--- src/rtl/cac_fill_seq.sv ---
// Cache data-RAM write sequencer.
// Handles two kinds of write: a four-word quadword fill from memory after a
// miss, and a single-word CPU store hit. It drives the shared address,
// way-select, strobe, data and parity lines that go to every data slice.
// Every output comes straight from a flop.
module cac_fill_seq #(
    parameter int NWAYS     = 4,
    parameter int WR_CYCLES = 1,
    parameter int TIMEOUT   = 255
) (
    input  logic             clk_h,
    input  logic             reset_l,
    input  logic             fill_req_h,
    input  logic [1:0]       fill_way_h,
    input  logic [6:0]       fill_line_h,
    input  logic [1:0]       fill_first_h,
    output logic             fill_busy_h,
    output logic             fill_done_h,
    output logic             fill_err_h,
    output logic             mem_rd_req_h,
    input  logic             mem_rd_ack_h,
    input  logic             mem_data_vld_h,
    input  logic [35:0]      mem_data_h,
    input  logic             cpu_wr_req_h,
    input  logic [1:0]       cpu_wr_way_h,
    input  logic [8:0]       cpu_wr_adr_h,
    input  logic [35:0]      cpu_wr_data_h,
    output logic             cpu_wr_ack_h,
    output logic [8:0]       cache_adr_h,
    output logic [NWAYS-1:0] csh_sel_l,
    output logic             cache_wr_l,
    output logic [35:0]      mem_to_cache_h,
    output logic             csh_par_bit_in_h
);

    typedef enum logic [2:0] {
        S_IDLE   = 3'd0,
        S_CPUWR  = 3'd1,
        S_REQ    = 3'd2,
        S_WAIT   = 3'd3,
        S_SETUP  = 3'd4,
        S_STROBE = 3'd5,
        S_HOLD   = 3'd6,
        S_DONE   = 3'd7
    } state_t;

    localparam logic [1:0]       STB_LAST = 2'(WR_CYCLES - 1);
    localparam logic [7:0]       TMO_LAST = 8'(TIMEOUT - 1);
    localparam logic [NWAYS-1:0] SEL_NONE = {NWAYS{1'b1}};

    // The 37-bit word {data, parity} must contain an odd number of ones.
    function automatic logic odd_par(input logic [35:0] d);
        return ~^d;
    endfunction

    // Convert a way number to the active-low one-hot slice select.
    function automatic logic [NWAYS-1:0] way_sel_n(input logic [1:0] way);
        return ~(NWAYS'(1'b1) << way);
    endfunction

    state_t           state_q;
    logic             is_fill_q;
    logic [1:0]       fill_way_q;
    logic [6:0]       fill_line_q;
    logic [1:0]       fill_first_q;
    logic [1:0]       word_cnt_q;
    logic [7:0]       tmo_cnt_q;
    logic [1:0]       stb_cnt_q;
    logic [8:0]       cache_adr_q;
    logic [NWAYS-1:0] csh_sel_q;
    logic             cache_wr_q;
    logic [35:0]      wr_data_q;
    logic             par_q;
    logic             mem_rd_req_q;
    logic             fill_busy_q;
    logic             fill_done_q;
    logic             fill_err_q;
    logic             cpu_wr_ack_q;

    // Low two address bits of the current fill word. The 2-bit add gives the
    // wrap-around word order.
    logic [1:0] word_lo_s;
    assign word_lo_s = fill_first_q + word_cnt_q;

    // Sequencer: state, counters and every registered output.
    always_ff @(posedge clk_h or negedge reset_l) begin
        if (!reset_l) begin
            state_q      <= S_IDLE;
            is_fill_q    <= 1'b0;
            fill_way_q   <= 2'd0;
            fill_line_q  <= 7'd0;
            fill_first_q <= 2'd0;
            word_cnt_q   <= 2'd0;
            tmo_cnt_q    <= 8'd0;
            stb_cnt_q    <= 2'd0;
            cache_adr_q  <= 9'd0;
            csh_sel_q    <= SEL_NONE;
            cache_wr_q   <= 1'b1;
            wr_data_q    <= 36'd0;
            par_q        <= 1'b1;
            mem_rd_req_q <= 1'b0;
            fill_busy_q  <= 1'b0;
            fill_done_q  <= 1'b0;
            fill_err_q   <= 1'b0;
            cpu_wr_ack_q <= 1'b0;
        end else begin
            fill_done_q  <= 1'b0;
            fill_err_q   <= 1'b0;
            cpu_wr_ack_q <= 1'b0;

            // A memory word that arrives while the fill is not waiting for
            // one is discarded and flagged.
            if (mem_data_vld_h && fill_busy_q && (state_q != S_WAIT)) begin
                fill_err_q <= 1'b1;
            end

            case (state_q)
                S_IDLE: begin
                    if (cpu_wr_req_h) begin
                        is_fill_q   <= 1'b0;
                        cache_adr_q <= cpu_wr_adr_h;
                        csh_sel_q   <= way_sel_n(cpu_wr_way_h);
                        wr_data_q   <= cpu_wr_data_h;
                        par_q       <= odd_par(cpu_wr_data_h);
                        state_q     <= S_SETUP;
                    end else if (fill_req_h) begin
                        is_fill_q    <= 1'b1;
                        fill_way_q   <= fill_way_h;
                        fill_line_q  <= fill_line_h;
                        fill_first_q <= fill_first_h;
                        word_cnt_q   <= 2'd0;
                        mem_rd_req_q <= 1'b1;
                        fill_busy_q  <= 1'b1;
                        state_q      <= S_REQ;
                    end
                end
                S_REQ: begin
                    if (mem_rd_ack_h) begin
                        mem_rd_req_q <= 1'b0;
                        tmo_cnt_q    <= 8'd0;
                        state_q      <= S_WAIT;
                    end
                end
                S_WAIT: begin
                    if (mem_data_vld_h) begin
                        cache_adr_q <= {fill_line_q, word_lo_s};
                        csh_sel_q   <= way_sel_n(fill_way_q);
                        wr_data_q   <= mem_data_h;
                        par_q       <= odd_par(mem_data_h);
                        state_q     <= S_SETUP;
                    end else if (tmo_cnt_q == TMO_LAST) begin
                        fill_err_q  <= 1'b1;
                        fill_busy_q <= 1'b0;
                        is_fill_q   <= 1'b0;
                        state_q     <= S_IDLE;
                    end else begin
                        tmo_cnt_q <= tmo_cnt_q + 8'd1;
                    end
                end
                S_SETUP: begin
                    cache_wr_q <= 1'b0;
                    stb_cnt_q  <= 2'd0;
                    state_q    <= S_STROBE;
                end
                S_STROBE: begin
                    if (stb_cnt_q == STB_LAST) begin
                        cache_wr_q   <= 1'b1;
                        cpu_wr_ack_q <= ~is_fill_q;
                        state_q      <= S_HOLD;
                    end else begin
                        stb_cnt_q <= stb_cnt_q + 2'd1;
                    end
                end
                S_HOLD: begin
                    csh_sel_q <= SEL_NONE;
                    if (!is_fill_q) begin
                        state_q <= S_IDLE;
                    end else if (word_cnt_q == 2'd3) begin
                        word_cnt_q  <= 2'd0;
                        fill_done_q <= 1'b1;
                        fill_busy_q <= 1'b0;
                        state_q     <= S_DONE;
                    end else begin
                        word_cnt_q <= word_cnt_q + 2'd1;
                        tmo_cnt_q  <= 8'd0;
                        state_q    <= S_WAIT;
                    end
                end
                S_DONE: begin
                    is_fill_q <= 1'b0;
                    state_q   <= S_IDLE;
                end
                S_CPUWR: begin
                    state_q <= S_SETUP;
                end
                default: begin
                    csh_sel_q   <= SEL_NONE;
                    cache_wr_q  <= 1'b1;
                    fill_busy_q <= 1'b0;
                    state_q     <= S_IDLE;
                end
            endcase
        end
    end

    assign fill_busy_h      = fill_busy_q;
    assign fill_done_h      = fill_done_q;
    assign fill_err_h       = fill_err_q;
    assign mem_rd_req_h     = mem_rd_req_q;
    assign cpu_wr_ack_h     = cpu_wr_ack_q;
    assign cache_adr_h      = cache_adr_q;
    assign csh_sel_l        = csh_sel_q;
    assign cache_wr_l       = cache_wr_q;
    assign mem_to_cache_h   = wr_data_q;
    assign csh_par_bit_in_h = par_q;

endmodule

--- config.mk ---
export PLATFORM = asap7
export DESIGN_NAME = cac_fill_seq
export DESIGN_NICKNAME = d
export VERILOG_FILES = /design/src/rtl/cac_fill_seq.sv
export SDC_FILE = /design/constraint.sdc
export NUM_CORES = 1
export LEC_CHECK = 0
export BUFFER_PORTS_ARGS = -buffer_cell BUFx2_ASAP7_75t_R
export CAP_MARGIN = 0
export CELL_PAD_IN_SITES_DETAIL_PLACEMENT = 2
export CELL_PAD_IN_SITES_GLOBAL_PLACEMENT = 2
export CORE_UTILIZATION = 38
export CORNER = BC
export DETAILED_ROUTE_END_ITERATION = 6
export PLACE_DENSITY = 0.95
export SETUP_SLACK_MARGIN = 30.0
export SLEW_MARGIN = 20
export SYNTH_ARGS = -nofsm -noshare
export SYNTH_HDL_FRONTEND = slang
export SYNTH_SLANG_ARGS = --single-unit
export TNS_END_PERCENT = 20
--- constraint.sdc ---
# times in ps, capacitances in fF
create_clock -name clk_h -period 420 [get_ports clk_h]
set_input_delay 0 -clock clk_h [delete_from_list [all_inputs] [get_ports clk_h]]
set_output_delay 0 -clock clk_h [all_outputs]
set_load 0.5 [all_outputs]
---- Word level (Yosys, flattened, before mapping) ----
Index checks and enable logic that the tools add are counted.
storage, ports and cells
  bits of input ports ..................... 100
  output and inout port bits .............. 56
  register bits after elaboration ......... 83
  word-level logic and storage cells ...... 133
cells by class
  equality and inequality tests ........... 25
  add/subtract/negate cells ............... 4
  reductions and logical operators ........ 24
  bitwise operators ....................... 4
  shifts and indexed selects .............. 2
  muxes and demuxes ....................... 56
operator list
  operator             count
  $mux 36              2
  $pmux 36 s2          1
  $reduce_xnor 36->1   2
  $mux 8               5
  $ne 2x2->1 const B   13
  $mux 3               8
  $pmux 3 s8           1
  $pmux 8 s3           1
  $mux 1               20
  $mux 9               2
  $pmux 9 s2           1
  $reduce_and 4->1     4
  $eq 3x3->1 const B   4
  $pmux 4 s3           1
  $mux 2               5
  $reduce_and 3->1     3
  $reduce_bool 3->1    3
  $add 8x1->8 const B  1
  $eq 8x8->1 const B   1
  $mux 4               2
  $not 4->4            2
  $pmux 2 s2           2
  $reduce_bool 2->1    4
  $shl 1x2->4 const A  2
  16 further kinds     25

---- Depth between registers and ports, before layout ----
Gate-level depths: netlist of run 1.
  depth after elaboration ................. 6
  mapped depth ............................ 9
  gate-level depth less buffers ........... 8

---- Worst setup path before layout of run 1 ----
OpenSTA, ideal clock, no wires.
  path kind ............................... register to register
  start ................................... reg tmo_cnt_q[3]
  end ..................................... reg tmo_cnt_q[7]
  required time ........................... 405.5 ps
  arrival ................................. 226.5 ps
  path buffers ............................ 0
  setup slack ............................. 179.0 ps
  stages on the path, launching flop included .. 9
  path through ............................ DFFASRHQNx1 > OR4x1 > OR5x1 > AO32x2 > NAND2x2 > OR3x2 > OR3x1 > XOR2x2 > AND2x4
between the ends
  cells in the longest elaborated chain, start to end .. 4
RTL lines
  item                    line  RTL
  start, declared         67    logic [7:0] tmo_cnt_q;
  start signal, assigned  157   tmo_cnt_q <= tmo_cnt_q + 8'd1;
  $add 8x1->8             157
  $mux 8                  151   end else if (tmo_cnt_q == TMO_LAST) begin
  $mux 8                  145   if (mem_data_vld_h) begin
  $pmux 8 s3              117   case (state_q)
Parallel ways exist; a longest one is shown, timed or not. The select of a mux whose other input is x is not followed.
A chain may end at the register's enable or synchronous reset.

---- Worst setup path after layout of run 1 ----
  start ................................... reg state_q[1]
  end ..................................... reg wr_data_q[5] (netlist: mem_to_cache_h[5])
between the ends
  cells in the longest elaborated chain, start to end .. 3
RTL lines
  item                                                                     line  RTL
  start, declared                                                          61    state_t state_q;
  start signal, assigned                                                   88    state_q <= S_IDLE;
  start signal, assigned                                                   125   state_q <= S_SETUP;
  start signal, assigned                                                   134   state_q <= S_REQ;
  $eq 3x2->1 / $logic_not 3->1 (equally long branches)                     117
  $ne 2x2->1 (no source line) / $reduce_bool 2->1 (equally long branches)  -
  $reduce_and 3->1 (no source line)                                        -
  end signal, assigned                                                     123   wr_data_q <= cpu_wr_data_h;
  end signal, assigned                                                     148   wr_data_q <= mem_data_h;
  end, declared                                                            72    logic [35:0] wr_data_q;
Parallel ways exist; a longest one is shown, timed or not.

==> impl_metrics.yaml, run 1 <==
outcome:
  status: "finished clean"
critical_path:
  path_cells: "NOR2x1, AO21x1, AND2x2, OA211x2, BUFx2, AOI21x1, BUFx2"
  cp.arrival_ps: 403
  crit_start: "state_q[1]"
  path_max_fanout: 51
  cp_num_cells: 7
  worstSetupPathType: "reg -> reg"
  cp-start-kind: "register"
  r2r_end: "mem_to_cache_h[5]"
  cp_common_cell: "BUFx2"
  r2r_setup_slack_ps: 56
  crit_required_ps: 459
  rr_startpoint: "state_q[1]"
  critPathSlowestCell: "DFFASRHQNx1"
  cp-end-kind: "register"
  critPathTopFamily: "simple AND/OR/NAND/NOR gates"
  slowest_delay_ps: 79
  worst-r2r-cell-count: 7
  critPathBufInv: 2
floorplanning:
  die_w_um: 16.40
  io_pins: 156
  std_cell_rows: 53
  die_y_um: 16.40
  initial_utilization_pct: 38.31
  die_area_um2: 268.8
  core_area_um2: 205.5
finish:
  final-seq-area_um2: 31.46
  area_delta_synth_final_pct: 38.51
  final_layout_size_suffix_gt1_share_pct: 53.70
  multi_input_area_um2: 41.33
  diodes: 0
  utilization_pct: 53.06
  final_cells: 1078
  nNetsFinal: 1067
  fillers: 1493
yosys:
  synthesis.yosys.warnings: 1
  yosysMostFrequentCell: "DFFASRHQNx1"
  yosys.area.top_type: "DFFASRHQNx1"
  async_flop_share_pct: 100.0
  synth.distinct_cells: 31
  syn-cell-area_um2: 78.75
  ys_top_cells_by_area: "DFFASRHQNx1 40%, XNOR2x2 11%, OR3x1 5.7%"
  ys_ff_latch: 83
  synthCells: 574
  syn_avg_cell_area_um2: 0.1372
  ys_top_cells_by_count: "83 x DFFASRHQNx1, 78 x INVx1, 53 x XNOR2x2"
  synthFlopType: "DFFASRHQNx1"
  yosysTopAreaCellShare_pct: 39.96
  synth-seq-area-share_pct: 39.96
clock_tree:
  path_clk_slew_ps: 22
  cts.path.max_buffers: 2
  htree_num_levels: 3
  cts-buffers-inserted: 9
  cts_tree: "built"
  cts.repair.resized: 0
  cts.sinks: 83
  clk_latency_ps: 51
  cts_root_buffer: "BUFx4"
grt:
  grt-busiest-layer: "M3"
  m3_usage_pct: 32.50
  overflow: 0
  grt_pass1_wl_um: 4525
  grt_max_degree: 57
  grt_pass1_vias: 7319
  grtUsagem2_pct: 28.50
  grt_use_total_pct: 14.06
  use_m4_pct: 2.998
worst_hold_path:
  holdCritStartpoint: "cpu_wr_adr_h[6]"
  hold_depth: 6
  hold_end: "cache_adr_h[6]"
  hold_class: "in -> reg"
route:
  wl_m2_um: 1014
  vias: 7348
  firstDrtPassIters: 3
  m3_wirelength_um: 1690
  viasPerCell: 6.816
  drc: 0
  wire_per_inst_um: 2.879
  drtAntennaViolNets: 0
  wirelength_um: 3104
  drtIter0Drc: 142
  wl_m4_um: 286
sta:
  max_clock_freq_ghz: 2.746
  finalHoldViolCount: 0
  timing.hold.ws_ps: 2.041
  drv_slew: 0
  maxSlewHeadroom_pct: 45.50
  setup_violations: 0
  finalCriticalPeriod_ps: 364.2
  tightest_slew_ps: 174.4
  tns_ps: 0
  finalClockSkew_ps: 3.852
  grt_setup_unrepaired: "no"
  min_period_over_period_pct: 86.71
place:
  io_buffers: 155
  dp_hpwl_um: 1611
  place.gp.congestion: 0.5628
  place_inst: 892
pwr:
  power.total_uw: 1755
  power_density_nw_per_um2: 16090
  vdd_drop_max_uv: 3419
  leakage_uw: 0.06441
run:
  maxCapViolCount: 0
==> through the flow <==
stage | instance area [um^2] | setup WS (ps)
6_report | 109.1 | 55.84
5_1_grt | 109.1 | 43.35
4_1_cts | 109.1 | 81.81
3_5_place_dp | 95.08 | 107.6
3_3_place_gp | 95.08 | 110.9
2_1_floorplan | 82.33 | 179.0
==> power by group <==
group	total, uW	switching, uW	leakage, uW	internal, uW
registers	594	115	0.00983	479
clock network	192	119	0.00121	73.0
logic	969	448	0.0534	520
total	1760	683	0.0644	1070
==> worst min-delay path, cell delays in order <==
cell     delay [ps]
BUFx2            10
BUFx2            12
BUFx2            13
NAND2x1           8
OA211x2          17
AOI21x1           6
==> cell usage in the layout, fill, tap and decap left out, types with 16 or more instances in the layout <==
cell type | netlist | layout
AND2x2 | 41 | 41
AND3x1 | 45 | 45
AO21x1 | 26 | 26
AOI21x1 | 18 | 18
BUFx2 | 33 | 326
DFFASRHQNx1 | 83 | 83
INVx1 | 78 | 78
NAND2x1 | 19 | 19
NOR2x1 | 20 | 20
OA211x2 | 16 | 16
OA21x2 | 39 | 39
OR3x1 | 51 | 51
TIEHIx1 | 1 | 83
XNOR2x2 | 53 | 53
==> kinds of logic (layout without fill, tap and decap cells) <==
logic type,Yosys count,after routing,synth area share [%]
other,1,83,0.05555
AO/OA/AOI/OAI,111,111,14.96
flip-flops,83,83,39.96
buffers and inverters,112,428,7.499
AND/OR/NAND/NOR,190,190,21.63
XOR/XNOR,77,77,15.90
==> timing repair <==
item / in CTS / in global routing
hold buffers: 170 / 0
setup buffers: 0 / 0
endpoints found under the hold margin: 105 / 0
==> state kept, by name (all words and copies together), names as in the netlist <==
register	cells
mem_rd_req_h	1
mem_to_cache_h	36
word_cnt_q	2
cpu_wr_ack_h	1
stb_cnt_q	2
fill_busy_h	1
fill_done_h	1
cache_wr_l	1
state_q	3
csh_par_bit_in_h	1
csh_sel_l	4
fill_line_q	7
cache_adr_h	9
is_fill_q	1
fill_err_h	1
fill_way_q	2
fill_first_q	2
tmo_cnt_q	8
==> metal layers <==
layer	up-vias	part of all wire, %
M1	2545	-
M2	4175	33
M3	523	54
M4	105	9.2
M5	0	3.6
M6	0	0
M7	-	0
==> how the worst max path moves through the flow <==
| stage | slack [ps] | end |
|---|---|---|
| floorplan | 179 | tmo_cnt_q[7] |
| global placement | 111 | cache_adr_h[1] |
| detailed placement | 108 | cache_adr_h[1] |
| CTS | 82 | mem_to_cache_h[3] |
| global route | 43 | mem_to_cache_h[3] |
| finish | 56 | mem_to_cache_h[5] |
==> area by class of cell <==
type / count / area share [%]
repair buffers: 334 / 22.50
clock inverters: 5 / 0.4010
tie cells: 83 / 3.328
clock buffers: 11 / 1.069
well taps: 106 / 2.834
multi-input cells: 378 / 37.90
inverters: 78 / 3.128
flip-flops and latches: 83 / 28.85
Power figures use the tool's default switching activity.
==> run 2: changes to the inputs <==
--- a/config.mk
+++ b/config.mk
@@ -9,12 +9,11 @@
 export CAP_MARGIN = 0
 export CELL_PAD_IN_SITES_DETAIL_PLACEMENT = 2
 export CELL_PAD_IN_SITES_GLOBAL_PLACEMENT = 2
-export CORE_UTILIZATION = 38
+export CORE_UTILIZATION = 32
 export CORNER = BC
 export DETAILED_ROUTE_END_ITERATION = 6
-export PLACE_DENSITY = 0.95
+export PLACE_DENSITY = 0.88
 export SETUP_SLACK_MARGIN = 30.0
-export SLEW_MARGIN = 20
 export SYNTH_ARGS = -nofsm -noshare
 export SYNTH_HDL_FRONTEND = slang
 export SYNTH_SLANG_ARGS = --single-unit
==> constraint.sdc (replaced) <==
# times in ps, capacitances in fF
create_clock -name clk_h -period 300 [get_ports clk_h]
set_input_delay 0 -clock clk_h [delete_from_list [all_inputs] [get_ports clk_h]]
set_output_delay 0 -clock clk_h [all_outputs]
set_load 0.5 [all_outputs]
==> run 2 against run 1 <==
  * Utilization shrank 6.8 points
  * Non-clock buffer count rose by 21
  * Setup slack got worse by 15 ps
  * Flip-flop and latch count stayed put
  * Register-to-register slack got worse by 15 ps
  * Sequential power increased by 33%
  * Sequential share of layout area shrank 0.60 points
  * Hold slack better by 0.074 ps
  * First-iteration DRC count decreased by 18%
  * Count of clock-buffer cells in the layout shrank 2
  * Die area increased by 16%
  * Critical path depth grew 1
  * Critical endpoint is now tmo_cnt_q[7]
  * Largest cell class unchanged
  * Highest routed layer unchanged
==> impl_metrics.yaml, run 2 (synthesis gave the netlist of run 1 again) <==
route:
  vias: 7030
  wirelength_um: 2683
  drtAntennaViolNets: 0
  drtIter0Drc: 116
  wire_per_inst_um: 2.424
  viasPerCell: 6.350
  firstDrtPassIters: 4
  drc: 0
sta:
  min_period_over_period_pct: 86.27
  setup_violations: 0
  finalClockSkew_ps: 4.716
  timing.hold.ws_ps: 2.115
  finalHoldViolCount: 0
  grt_setup_unrepaired: "no"
  tns_ps: 0
  max_clock_freq_ghz: 3.864
  drv_slew: 0
  finalCriticalPeriod_ps: 258.8
  tightest_slew_ps: 103.8
  maxSlewHeadroom_pct: 67.56
critical_path:
  cp.arrival_ps: 294
  crit_required_ps: 336
  crit_start: "tmo_cnt_q[3]"
  worst-r2r-cell-count: 8
  r2r_end: "tmo_cnt_q[7]"
  cp-start-kind: "register"
  path_max_fanout: 4
  worstSetupPathType: "reg -> reg"
  endpoint: "tmo_cnt_q[7]"
  cp-end-kind: "register"
  rr_startpoint: "tmo_cnt_q[3]"
  r2r_setup_slack_ps: 41
finish:
  largest_register_ffs: 36
  nNetsFinal: 1088
  final_layout_size_suffix_gt1_share_pct: 54.78
  final_common_cell: "BUFx2"
  final_cells: 1107
  diodes: 0
  area_delta_synth_final_pct: 41.47
  final_cell_mix: "338 x BUFx2, 83 x DFFASRHQNx1, 83 x TIEHIx1, 78 x INVx1, 53 x XNOR2x2"
  utilization_pct: 46.23
  final_area_um2: 111.4
place:
  dp_hpwl_um: 1599
  io_buffers: 155
  detailed_place.area_um2: 95.72
  place.gp.congestion: 0.5379
  place_inst: 904
floorplanning:
  core_area_um2: 241.0
  io_pins: 156
  initial_utilization_pct: 32.67
  die_area_um2: 312.8
  std_cell_rows: 57
  die_w_um: 17.69
  die_y_um: 17.69
outcome:
  status: "finished clean"
pwr:
  power_density_nw_per_um2: 21580
  leakage_uw: 0.06426
  vdd_drop_max_uv: 5817
clock_tree:
  cts.path.max_buffers: 2
  cts_tree: "built"
  clk_latency_ps: 50
  cts-buffers-inserted: 9
  cts_root_buffer: "BUFx4"
  path_clk_slew_ps: 26
  htree_num_levels: 3
  cts.sinks: 83
worst_hold_path:
  hold_class: "in -> reg"
grt:
  grt_use_total_pct: 10.26
  use_m4_pct: 2.116
  grt_max_degree: 38
  grt-busiest-layer: "M3"
  overflow: 0
  grt_pass1_vias: 7226
  grt_pass1_wl_um: 4040
  grtUsagem2_pct: 20.06
  m3_usage_pct: 23.36
run:
  maxCapViolCount: 0
==> run 2: cell count changes in the layout (fill, tap and decap cells not counted), moves of 2 or more <==
cell,delta
BUFx6f,+2
BUFx3,+6
INVx5,+2
BUFx2,+12
INVx3,-2
==> run 2: worst min path at each step <==
stage / from / end / slack [ps] / cells after the start
final: mem_data_h[24] / mem_to_cache_h[24] / 2 / 5
after global routing: mem_data_h[24] / mem_to_cache_h[24] / 0.2 / 5
after CTS: mem_data_h[33] / mem_to_cache_h[33] / 0.3 / 5
after detailed placement: fill_line_h[4] / fill_line_q[4] / 15 / 2
after global placement: fill_line_h[4] / fill_line_q[4] / 15 / 2
after floorplan: reset_l / cache_wr_l / -26 / 0
==> run 2: power by group <==
| group | internal, uW | total, uW | switching, uW |
|---|---|---|---|
| clock | 91.1 | 270 | 179 |
| combinational | 723 | 1340 | 621 |
| sequential | 670 | 791 | 120 |
==> run 2: layer usage <==
layer  wire length, um  vias to the layer above
M1                   -                     2589
M2                 917                     3919
M3                1447                      399
M4                 175                      123
M5                 143                        0
M6                   0                        0
M7                   0                        -
==> run 2: area by class of cell <==
cell class,instances,area (um^2)
inverters,78,3.412
tie cells,83,3.630
multi-input cells,378,41.45
clock inverters,7,0.9040
well taps,114,3.324
repair buffers,355,26.30
clock buffers,9,0.9185
fillers,1665,129.6
flip-flops and latches,83,31.46
==> run 2: worst max-delay path, cell delays in order, from the launching register on <==
cell	delay, ps
DFFASRHQNx1	56
OR4x1	33
OR5x1	40
AO32x2	33
NAND2x2	12
OR3x2	17
OR3x1	14
XOR2x2	25
AND2x4	13
==> run 2: repair_timing <==
action | CTS | global route
hold buffers | 182 | 1
setup buffers | 0 | 4
setup endpoints to repair | 0 | 37
endpoints found under the hold margin | 100 | 1
gates resized for setup | 0 | 2
==> run 2: stage by stage <==
| step | setup slack [ps] | total power [uW] |
|---|---|---|
| 2_1_floorplan | 58.95 | 1703 |
| 3_3_place_gp | 44.03 | 1980 |
| 3_5_place_dp | 36.91 | 2000 |
| 4_1_cts | 32.17 | 2352 |
| 5_1_grt | 33.56 | 2483 |
| 6_report | 41.19 | 2404 |
==> run 3: changes to the inputs <==
--- a/config.mk
+++ b/config.mk
@@ -5,6 +5,7 @@
 export SDC_FILE = /design/constraint.sdc
 export NUM_CORES = 1
 export LEC_CHECK = 0
+export ABC_AREA = 1
 export BUFFER_PORTS_ARGS = -buffer_cell BUFx2_ASAP7_75t_R
 export CAP_MARGIN = 0
 export CELL_PAD_IN_SITES_DETAIL_PLACEMENT = 2
==> run 3 against run 2 <==
  * Final area increased by 4.7%
  * Utilization increased by 0.83 points
  * Sequential power increased by 3.4%
  * Final cell count increased by 7.2%
  * Synthesized cell count increased by 4.9%
  * Global-route usage increased by 0.94 points
  * Die area increased by 2.4%
  * Non-clock buffer count increased by 44
  * Largest cell class unchanged
  * Largest power group unchanged
  * Highest routed layer unchanged
==> impl_metrics.yaml, run 3 <==
floorplanning:
  io_pins: 156
  initial_utilization_pct: 32.65
  core_area_um2: 247.8
  std_cell_rows: 58
  die_y_um: 17.90
  die_w_um: 17.90
  die_area_um2: 320.4
yosys:
  synthesis.yosys.warnings: 1
  synthCells: 602
  synthFlopType: "DFFASRHQNx1"
  ys_top_cells_by_count: "94 x AO21x1, 87 x INVx1, 83 x DFFASRHQNx1"
  async_flop_share_pct: 100.0
  yosysTopAreaCellShare_pct: 38.90
  ys_top_cells_by_area: "DFFASRHQNx1 39%, XOR2x2 12%, AO21x1 10%"
  yosys.area.top_type: "DFFASRHQNx1"
  syn_avg_cell_area_um2: 0.1344
  yosysMostFrequentCell: "AO21x1"
  synth-seq-area-share_pct: 38.90
  ys_ff_latch: 83
  synth.distinct_cells: 35
  syn-cell-area_um2: 80.89
critical_path:
  critPathTopFamily: "simple AND/OR/NAND/NOR gates"
  cp_common_cell: "NOR2x1"
  path_cells: "BUFx3, AND2x4, NOR2x1, NOR2x2, BUFx6f, NOR2x1, AO21x1, BUFx2"
  r2r_setup_slack_ps: 27
  rr_startpoint: "state_q[2]"
  critPathSlowestCell: "DFFASRHQNx1"
  r2r_end: "mem_to_cache_h[18]"
  cp.arrival_ps: 310
  cp-end-kind: "register"
  slowest_delay_ps: 58
  cp_num_cells: 8
  endpoint: "mem_to_cache_h[18]"
  critPathBufInv: 3
  crit_required_ps: 337
  path_max_fanout: 43
  worstSetupPathType: "reg -> reg"
  crit_start: "state_q[2]"
  cp-start-kind: "register"
  worst-r2r-cell-count: 8
route:
  wirelength_um: 3220
  vias: 7718
  drtIter0Drc: 143
  firstDrtPassIters: 4
  drtAntennaViolNets: 0
  viasPerCell: 6.502
  drc: 0
  wire_per_inst_um: 2.713
finish:
  final_cells: 1187
  area_delta_synth_final_pct: 44.14
  final_common_cell: "BUFx2"
  utilization_pct: 47.06
  largest_register_ffs: 36
  final_cell_mix: "384 x BUFx2, 94 x AO21x1, 87 x INVx1, 83 x DFFASRHQNx1, 83 x TIEHIx1"
  diodes: 0
  nNetsFinal: 1166
  final_layout_size_suffix_gt1_share_pct: 50.14
pwr:
  internal-power_uw: 1701
  p_sw_uw: 1147
  vdd_drop_max_uv: 6393
  comb_power_share_pct: 59.9
  leakage_uw: 0.06286
  power_density_nw_per_um2: 24420
  switching_share_pct: 40.29
  p_clk_share_pct: 11.4
  seqPwrFrac_pct: 28.7
place:
  place_ws_ps: 50.79
  place_inst: 940
  io_buffers: 155
  place.gp.congestion: 0.5604
  dp_hpwl_um: 1653
sta:
  setup_slack_ps: 26.95
  setup_violations: 0
  drv_slew: 0
  min_period_over_period_pct: 91.02
  finalCriticalPeriod_ps: 273.1
  timing.hold.ws_ps: 0.7135
  grt_setup_unrepaired: "no"
  finalHoldViolCount: 0
  max_clock_freq_ghz: 3.662
  finalClockSkew_ps: 3.858
  maxSlewHeadroom_pct: 63.35
  tightest_slew_ps: 117.3
  tns_ps: 0
clock_tree:
  cts.sinks: 83
  htree_num_levels: 3
  clk_latency_ps: 50
  cts_root_buffer: "BUFx4"
  cts.path.max_buffers: 2
  cts-buffers-inserted: 9
  path_clk_slew_ps: 22
  cts_tree: "built"
grt:
  overflow: 0
  grt_max_degree: 44
  grt_pass1_vias: 7543
  grt_use_total_pct: 11.20
  grt_pass1_wl_um: 4447
worst_hold_path:
  holdCritStartpoint: "mem_data_h[25]"
  hold_class: "in -> reg"
  hold_depth: 5
run:
  maxCapViolCount: 0
outcome:
  status: "finished clean"
## run 3: per-layer routing
layer | vias up | GRT usage [%] | wire (um)
M5 | 0 | 2.718 | 115
M7 | - | 0 | 0
M4 | 106 | 2.837 | 254
M6 | 0 | 0 | 0
M2 | 4352 | 22.79 | 1106
M3 | 500 | 25.68 | 1744
M1 | 2760 | - | -
## run 3: kinds of logic after synthesis
group | count (synthesis) | share of synthesized area [%]
simple gates | 172 | 19.47
buf+inv | 121 | 8.562
xor+xnor | 75 | 14.98
flops | 83 | 38.90
compound gates | 150 | 18.04
other cells | 1 | 0.05407
## run 3: worst min-delay path: cells and delay by family
| family | cells | cell delay, ps |
|---|---|---|
| AOI/OAI and AO/OA | 2 | 28 |
| buffers and inverters | 2 | 25 |
| and+or+nand+nor | 1 | 13 |
## run 3: area by class of cell
| class | instances | area [um^2] |
|---|---|---|
| flip-flops and latches | 83 | 31.46 |
| inverters | 93 | 4.170 |
| multi-input cells | 397 | 42.46 |
| tie cells | 83 | 3.630 |
| repair buffers | 399 | 29.42 |
| clock inverters | 2 | 0.1604 |
| well taps | 116 | 3.383 |
| clock buffers | 14 | 1.910 |
| fillers | 1721 | 131.2 |
## run 3: power by group through the flow
stage          registers [uW]  logic [uW]  clock network, uW
2_1_floorplan             787        1140                  0
5_1_grt                   825        1770                336
4_1_cts                   804        1590                321
3_5_place_dp              814        1370                  0
3_3_place_gp              814        1350                  0
6_report                  818        1710                324
## run 3: per-stage QoR
step	power (uW)	area, um^2
CTS	2719	113.8
floorplan	1926	84.48
finish	2848	116.6
detailed placement	2181	97.64
global placement	2163	97.64
global route	2933	116.6
## run 3: what timing repair did
action                     in CTS  in global routing
setup endpoints to repair       0                 33
hold buffers                  193                 36
resized for setup               0                  1
hold endpoints to repair      103                 22
setup buffers                   0                  2
## run 3: how the worst min path moves through the flow
stage / end / slack [ps]
6_report: mem_to_cache_h[25] / 0.7
5_1_grt: mem_to_cache_h[25] / -1
4_1_cts: mem_to_cache_h[2] / -22
3_5_place_dp: fill_line_q[0] / 15
3_3_place_gp: fill_line_q[4] / 15
2_1_floorplan: cache_wr_l / -26
